<file path="src/rtl/spi_v_pkg.sv">
// Shared constants for the SPI slave receiver/echo block.
//   FRAME_LEN : SCK falling edges per frame
//   DATA_W    : width of the parallel word taken from the frame MSBs
//   DATA_LSB  : lowest frame bit kept in DataOut (bits below are dropped)
//   CNT_W     : width of the frame bit counter
package spi_v_pkg;

  localparam int unsigned FRAME_LEN = 16;
  localparam int unsigned DATA_W    = 11;
  localparam int unsigned DATA_LSB  = 5;
  localparam int unsigned CNT_W     = 4;

endpackage

</file>
<file path="src/rtl/spi_shift_reg.sv">
// Left-shifting register clocked on the falling edge of clk_i.
//   clk_i       : serial clock, state updates on its falling edge
//   rst_ni      : asynchronous active-low clear
//   load_i      : parallel load instead of shifting this edge
//   load_data_i : parallel load value
//   ser_i       : serial input, enters at bit 0
//   q_o         : register contents (MSB is the serial output)
module spi_shift_reg #(
  parameter int unsigned Width = 16
) (
  input  logic             clk_i,
  input  logic             rst_ni,
  input  logic             load_i,
  input  logic [Width-1:0] load_data_i,
  input  logic             ser_i,
  output logic [Width-1:0] q_o
);

  logic [Width-1:0] q_d, q_q;

  always_comb begin
    q_d = {q_q[Width-2:0], ser_i};
    if (load_i) begin
      q_d = load_data_i;
    end
  end

  always_ff @(negedge clk_i or negedge rst_ni) begin
    if (!rst_ni) begin
      q_q <= '0;
    end else begin
      q_q <= q_d;
    end
  end

  assign q_o = q_q;

endmodule

</file>
<file path="src/rtl/spi_v.sv">
// SPI slave: receives MSB-first frames on SDI, publishes the frame MSBs on
// DataOut with a one-period SSPIF pulse, and echoes each frame on SDO during
// the following frame.
//   SCK     : serial clock (idles high), everything updates on its falling edge
//   Reset   : asynchronous active-low reset
//   SDI     : serial data in, sampled on SCK falling edges
//   SDO     : serial data out, MSB first, valid for master rising-edge sampling
//   DataOut : word[FRAME_LEN-1 -: DATA_W] of the last completed frame
//   SSPIF   : high for one SCK period after each completed frame
module spi_v
  import spi_v_pkg::*;
#(
  parameter int unsigned FRAME_LEN = spi_v_pkg::FRAME_LEN,
  parameter int unsigned DATA_W    = spi_v_pkg::DATA_W
) (
  input  logic              SCK,
  input  logic              Reset,
  input  logic              SDI,
  output logic              SDO,
  output logic [DATA_W-1:0] DataOut,
  output logic              SSPIF
);

  localparam logic [CNT_W-1:0] LastCnt = CNT_W'(FRAME_LEN - 1);

  logic [CNT_W-1:0]     cnt_d, cnt_q;
  logic [DATA_W-1:0]    data_d, data_q;
  logic                 sspif_d, sspif_q;
  logic                 frame_done;
  logic [FRAME_LEN-1:0] rx_q, tx_q, word;

  assign frame_done = (cnt_q == LastCnt);
  // The final bit is still on SDI at the completing edge, so splice it in.
  assign word       = {rx_q[FRAME_LEN-2:0], SDI};

  always_comb begin
    cnt_d   = frame_done ? '0 : cnt_q + 1'b1;
    data_d  = data_q;
    sspif_d = frame_done;
    if (frame_done) begin
      data_d = word[FRAME_LEN-1 -: DATA_W];
    end
  end

  always_ff @(negedge SCK or negedge Reset) begin
    if (!Reset) begin
      cnt_q   <= '0;
      data_q  <= '0;
      sspif_q <= 1'b0;
    end else begin
      cnt_q   <= cnt_d;
      data_q  <= data_d;
      sspif_q <= sspif_d;
    end
  end

  spi_shift_reg #(
    .Width (FRAME_LEN)
  ) u_rx (
    .clk_i       (SCK),
    .rst_ni      (Reset),
    .load_i      (1'b0),
    .load_data_i ('0),
    .ser_i       (SDI),
    .q_o         (rx_q)
  );

  // Loads the just-completed word, then shifts it out behind zeros.
  spi_shift_reg #(
    .Width (FRAME_LEN)
  ) u_tx (
    .clk_i       (SCK),
    .rst_ni      (Reset),
    .load_i      (frame_done),
    .load_data_i (word),
    .ser_i       (1'b0),
    .q_o         (tx_q)
  );

  assign SDO     = tx_q[FRAME_LEN-1];
  assign DataOut = data_q;
  assign SSPIF   = sspif_q;

  // rx MSB is shifted out unused; tx only exposes its MSB.
  logic unused_bits;
  assign unused_bits = rx_q[FRAME_LEN-1] ^ (^tx_q[FRAME_LEN-2:0]);

endmodule

</file>
<file path="config.mk">
export PLATFORM = asap7
export DESIGN_NAME = spi_v
export DESIGN_NICKNAME = d
export VERILOG_FILES = /design/src/rtl/spi_v_pkg.sv /design/src/rtl/spi_shift_reg.sv /design/src/rtl/spi_v.sv
export SDC_FILE = /design/constraint.sdc
export NUM_CORES = 1
export LEC_CHECK = 0
export BUFFER_PORTS_ARGS = -buffer_cell BUFx2_ASAP7_75t_R
export CAP_MARGIN = 20
export CORE_UTILIZATION = 35
export CORNER = TC
export CTS_CLUSTER_SIZE = 24
export DETAILED_ROUTE_END_ITERATION = 10
export PLACE_DENSITY = 0.64
export RECOVER_POWER = 25
export SYNTH_ARGS = -nofsm -noshare
export SYNTH_HDL_FRONTEND = slang
export SYNTH_SLANG_ARGS = --single-unit
</file>
<file path="constraint.sdc">
# times in ps, capacitances in fF
create_clock -name SCK -period 218 [get_ports SCK]
set_input_delay 43.6 -clock SCK [delete_from_list [all_inputs] [get_ports SCK]]
set_output_delay 43.6 -clock SCK [all_outputs]
set_load 5 [all_outputs]
</file>
* After elaboration in Yosys (flattened, before gate mapping)
Index checks and enable logic that the tools add are counted.
** Word-level totals
- Bits in registers :: 47
- Bits of input ports :: 3
- Output and inout bits :: 13
- Logic and storage cells :: 9
** Operators by class
- Equal/unequal tests :: 1
- Add/subtract/negate cells :: 1
- Mux-type cells :: 2
** Operators with widths (number)
- $mux W16 :: 1
- $add A4 B1 Y4 const B :: 1
- $eq A4 B4 Y1 const B :: 1
- $mux W4 :: 1

* Depth between registers and ports, before layout
Gate-level depths: netlist of run 1.
- Depth after elaboration :: 2
- Depth in mapped cells :: 5
- Gate-level depth less buffers :: 3

* Cells and area by module
A second synthesis of run 1 with hierarchy kept.
** Unflattened totals
- Cell total of the unflattened synthesis :: 200
- Area, all modules :: 30.166 um2
** By module, submodules not included
- spi_shift_reg :: area an instance 10.148 um2, times used 2, sequential area each 6.065 um2, cells an instance 69
- spi_v :: area an instance 9.871 um2, times used 1, sequential area each 6.065 um2, cells an instance 62

==> results of run 1 <==
[repair_timing]
item | 4_1_cts | 5_1_grt
setup buffers | 7 | 2
setup endpoints to repair | 13 | 13
resized for setup | 39 | 0
[through the flow]
step | cell area (um2) | setup TNS [ps] | setup WS, ps | power [W] | instances
after floorplan | 27.51 | -242.9 | -20.26 | 0.0002883 | 179
after global placement | 31.38 | -433.7 | -36.81 | 0.0003048 | 269
after detailed placement | 31.38 | -437.1 | -36.57 | 0.0003053 | 269
after CTS | 35.59 | -1352 | -107.0 | 0.0004945 | 329
after global routing | 35.60 | -1447 | -113.7 | 0.0005192 | 331
final | 35.60 | -1331 | -105.6 | 0.0004915 | 331
[layer usage]
metal | up-vias | share of wire [%] | routed length [um]
M5 | 0 | 4.5 | 16
M6 | 0 | 0 | 0
M2 | 847 | 33 | 119
M1 | 615 | - | -
M4 | 27 | 10 | 37
M3 | 76 | 52 | 186
M7 | - | 0 | 0
[layout make-up]
| class | instances | area, um2 | area share, % |
|---|---|---|---|
| Clock buffer | 6 | 0.5686 | 1.597 |
| Clock inverter | 48 | 2.129 | 5.979 |
| Inverter | 31 | 1.545 | 4.341 |
| Multi-Input combinational cell | 48 | 5.205 | 14.62 |
| Sequential cell | 47 | 17.82 | 50.04 |
| Tap cell | 62 | 1.808 | 5.078 |
| Tie cell | 47 | 2.056 | 5.774 |
| Timing Repair Buffer | 42 | 4.476 | 12.57 |
[path summary, 6_finish.rpt]
path	from	end	slack, ps	cells after the start
worst min-delay path	u_rx.q_o[0]	u_rx.q_o[1]	41	1
worst max register to register	cnt_q[2]	u_tx.q_o[1]	5	4
worst min register to register	u_rx.q_o[0]	u_rx.q_o[1]	41	1
worst max-delay path	DataOut[3]	DataOut[3]	-106	2
min in group asynchronous	Reset	u_tx.q_o[0]	92	2
max in group asynchronous	Reset	u_rx.q_o[14]	78	2
[sequential cells by signal (all words and copies together) (netlist names)]
| register | cells |
|---|---|
| cnt_q | 4 |
| SSPIF | 1 |
| u_tx.q_o | 16 |
| u_rx.q_o | 15 |
| DataOut | 11 |
[kinds of logic (layout without fill, tap and decap cells)]
| logic type | count (synthesis) | after routing | synth area share (%) |
|---|---|---|---|
| flops | 47 | 47 | 70.39 |
| simple gates | 19 | 19 | 7.085 |
| xor+xnor | 2 | 2 | 1.267 |
| other cells | 1 | 47 | 0.1728 |
| buf+inv | 37 | 127 | 8.871 |
| compound gates | 27 | 27 | 12.21 |
[cells in the mapped netlist]
cell type	n	area, um2
NOR2x2	2	0.2916
OA21x2	4	0.4082
AOI21x1	22	2.566
OR3x1	2	0.1750
XOR2x2	2	0.3208
BUFx3	2	0.1750
BUFx6f	1	0.1458
INVx1	32	1.400
BUFx12f	2	0.5249
OR4x1	1	0.1021
NOR2x1	9	0.7873
NAND2x1	4	0.3499
TIEHIx1	1	0.04374
DFFASRHQNx1	47	17.82
OAI21x1	1	0.1166
AND2x2	1	0.08748
[critical path: stages (launching register included)]
cell and delay (ps):
DFFASRHQNx1 66, INVx2 13, BUFx6f 20
[report_power, final]
group / switching, W / total [W] / internal (W)
clock network: 0.000150 / 0.000232 / 0.0000822
logic: 0.0000273 / 0.0000476 / 0.0000203
registers: 0.00000572 / 0.000212 / 0.000206
==> metrics, run 1 <==
status complete, but fails checks; failing checks setup timing; First-pass DRT Iterations 3; most common cell after layout, fill and taps aside INVx1; Crit. End Element output pin; Synth Cell Area 25.31 um2; synthesized flop and latch total 47; total core area 70.51 um2; DR vias 1,565; worst hold slack 40.96 ps; # diodes 0; Slew Viols, Final 0; share of layout cells above drive strength 1 26.39%; die width 10.50 um; DR WL/cell 1.085 um; most frequent cells in the layout INVx1 (65), DFFASRHQNx1 (47), TIEHIx1 (47), AOI21x1 (22), BUFx3 (22); vias in the first global route 1,679; gr busiest metal M3; Routed Antenna Nets 0; H-tree levels 2; global route overflow 0; crit path launch type flip-flop; Vias/cell 4.728; pin count of the biggest net entering global routing 27; Worst-Skew Late Latency 72 ps; CTS clock-pin slew for the worst setup and hold paths 15 ps; P per Cell Area 13,800 nW/um2; CTS Hold Bufs 0; Rows 31; final setup vio count 13; post-synthesis cell count 133; Fin. Hold Viols 0; M2 usage 7.534%; Mean Syn Cell Area 0.1903 um2; peak supply drop 0.003356 V; M4 usage 3.123%; Die Height 10.50 um; CP Class flip-flop to output pin; setup ws final -105.6 ps; Num CTS Buffers 5; M3 layer usage reported by global route 8.254%; CTS tree built; RSZ-0062 raised after global routing true; synthesis warning total 1; Initial Util 35.90%; MaxCap Viol Count 0; cell chosen for the clock root BUFx2; area delta synth->final 40.67%; Num Clock Sinks 47; port bufs 15; Synth cell types 16; WL final 359 um; Slew Limit Headroom 74.81%; I/O pin total 16; drt initial violations 50; Layout Utilization 50.50%; CP required 174 ps; worst-margin pin slew 80.61 ps; nets 272; routability cong. 0.5140; filler cell count 406; first-pass GRT wire length 626 um; Max Root-Sink Buffers 2; Setup Skew 9.185 ps; worst endpoint data arrival time 280 ps; DIE AREA 110.3 um2; sequential share of the synthesized area 70.39%; Hold WC Path Type flip-flop to flip-flop; Tot GR Track Use 4.370%; DRC 0; placed wire-length estimate 238.4 um; Static Leak 22.63 nW; critical path peak fanout 2
No activity file was read; power rests on OpenSTA's default activity.
==> run 2: changes to the inputs <==
--- a/config.mk
+++ b/config.mk
@@ -7,11 +7,13 @@
 export LEC_CHECK = 0
 export BUFFER_PORTS_ARGS = -buffer_cell BUFx2_ASAP7_75t_R
 export CAP_MARGIN = 20
+export CELL_PAD_IN_SITES_DETAIL_PLACEMENT = 1
+export CELL_PAD_IN_SITES_GLOBAL_PLACEMENT = 1
 export CORE_UTILIZATION = 35
 export CORNER = TC
 export CTS_CLUSTER_SIZE = 24
 export DETAILED_ROUTE_END_ITERATION = 10
-export PLACE_DENSITY = 0.64
+export PLACE_DENSITY = 0.72
 export RECOVER_POWER = 25
 export SYNTH_ARGS = -nofsm -noshare
 export SYNTH_HDL_FRONTEND = slang
==> run 2 against run 1 <==
Effect of this change:
- the flow still finishes with violations (setup timing)
- combinational power decreased by 1%
- setup slack got worse by 1.3 ps
- sequential cell count unchanged
- core utilization increased by 2.5 points
- clock power increased by 12%
- final cell count increased by 0.60%
- sequential share of layout area decreased by 2.3 points
- critical path depth unchanged
- routed wire length increased by 17%
- critical endpoint unchanged
- largest cell class unchanged
- highest routed layer unchanged
==> metrics, run 2 (same netlist as run 1, synthesis figures left out) <==
status complete, but fails checks; CTS clock-pin slew for the worst setup and hold paths 18 ps (+2 ps); routability cong. 0.5038 (-2.0%); pin count of the biggest net entering global routing 25 (-7.4%); CP Class flip-flop to output pin; H-tree levels 2 (unchanged); share of layout cells above drive strength 1 29.15% (+2.8 points); number of flip-flops in the largest register 16 (unchanged); # diodes 0 (unchanged); CTS Hold Bufs 0 (unchanged); Crit. End Element output pin; Layout Cell Area excl Fill 37.35 um2 (+4.9%); most common cell after layout, fill and taps aside INVx1; critical path peak fanout 2 (unchanged); Setup Skew 11.45 ps (+2.269 ps); DR WL/cell 1.261 um (+16%); placed inst area 31.61 um2 (+0.74%); peak supply drop 0.004781 V (+42%); placed wire-length estimate 232.9 um (-2.3%); WL final 420 um (+17%); port bufs 15 (unchanged); First-pass DRT Iterations 3 (unchanged); Routed Antenna Nets 0 (unchanged); crit path launch type flip-flop; DRC 0 (unchanged); CP required 174 ps (about the same); first-pass GRT wire length 707 um (+13%); Worst Path Buf+Inv 2 (unchanged); total core area 70.51 um2 (unchanged); DR vias 1,591 (+1.7%); RSZ-0062 raised after global routing true; Max Root-Sink Buffers 2 (unchanged); Slew Viols, Final 0 (unchanged); Worst-Skew Late Latency 75 ps (+3 ps); worst-path cell chain INVx2 > BUFx6f; CTS tree built; Fin. Hold Viols 0 (unchanged); Static Leak 27.85 nW (+23%); MaxCap Viol Count 0 (unchanged); Hold WC Path Type flip-flop to flip-flop; crit-path leading delay family flip-flops; worst endpoint data arrival time 281 ps (about the same); global route overflow 0 (unchanged); dpl ws -33.75 ps (+2.820 ps); M4 Wirelength 33 um (-11%); worst-margin pin slew 102.8 ps (+22.21 ps); Slew Limit Headroom 67.87% (-6.9 points); I/O pin total 16 (unchanged); highest metal used M5; CP peak stage delay 66 ps (about the same); nets 274 (+0.74%); Vias/cell 4.778 (+1.1%); Tot GR Track Use 5.090% (+0.72 points); CP max-delay cell DFFASRHQNx1; cell chosen for the clock root BUFx2; die width 10.50 um (unchanged); area delta synth->final 47.58%; final setup vio count 14 (+1); failing checks setup timing; Fin Setup TNS -1346 ps (-14.03 ps); DIE AREA 110.3 um2 (unchanged); Num CTS Buffers 5 (unchanged); P per Cell Area 13,900 nW/um2 (+0.69%); M2 WL 145 um (+22%); Num Clock Sinks 47 (unchanged); most frequent cells in the layout INVx1 (66), DFFASRHQNx1 (47), TIEHIx1 (47), AOI21x1 (22), BUFx3 (20); Initial Util 35.90% (unchanged); setup ws final -106.9 ps (-1.271 ps); drt initial violations 13 (-74%); vias in the first global route 1,740 (+3.6%); Layout Utilization 52.98% (+2.5 points); Die Height 10.50 um (unchanged); M3 routed WL 228 um (+23%); Rows 31 (unchanged)
## run 2: metal layers
| metal | GRT usage [%] | up-vias |
|---|---|---|
| M4 | 3.417 | 21 |
| M2 | 8.484 | 874 |
| M7 | 0 | - |
| M6 | 0 | 0 |
| M1 | - | 619 |
| M3 | 10.76 | 77 |
| M5 | 2.333 | 0 |
## run 2: worst register-to-register path, stage by stage, from the launching register on
cell	delay, ps
DFFASRHQNx1	63
OR4x2	62
BUFx24	36
NAND2x2	12
OA21x2	22
## run 2: what timing repair did
item                                   CTS  global route
pin swaps                                1             2
endpoints found under the hold margin    0             0
cloned                                   1             2
setup endpoints to repair               15            18
setup buffers                            5             4
gates resized for setup                 40             9
## run 2: area by class of cell
class / count / area (um2)
tie cells: 47 / 2.056
well taps: 62 / 1.808
clock buffers: 6 / 0.8019
flip-flops and latches: 47 / 17.82
inverters: 31 / 1.545
clock inverters: 48 / 2.100
repair buffers: 44 / 5.657
multi-input cells: 48 / 5.570
fillers: 480 / 33.15
## run 2: through the flow
step / std cells / power [W] / hold WS (ps)
5_1_grt: 333 / 0.0005468 / 42.42
6_report: 333 / 0.0005192 / 42.73
4_1_cts: 328 / 0.0005211 / 43.70
3_5_place_dp: 269 / 0.0003055 / 50.08
3_3_place_gp: 269 / 0.0003049 / 49.07
2_1_floorplan: 179 / 0.0002883 / 48.81
## run 2: power by group
part,total [W],internal [W],switching (W)
Combinational,0.0000470,0.0000194,0.0000276
Sequential,0.000212,0.000206,0.00000593
Clock,0.000260,0.000107,0.000153
Total,0.000519,0.000333,0.000186
## run 2: worst paths after layout
path / startpoint / endpoint / slack, ps / cells after the start
worst min register to register: u_rx.q_o[10] / u_rx.q_o[11] / 43 / 1
worst max-delay path: DataOut[3] / DataOut[3] / -107 / 2
worst max register to register: cnt_q[3] / u_tx.q_o[4] / -0.5 / 4
max in group asynchronous: Reset / u_rx.q_o[10] / 71 / 2
worst min-delay path: u_rx.q_o[10] / u_rx.q_o[11] / 43 / 1
min in group asynchronous: Reset / DataOut[2] / 90 / 2
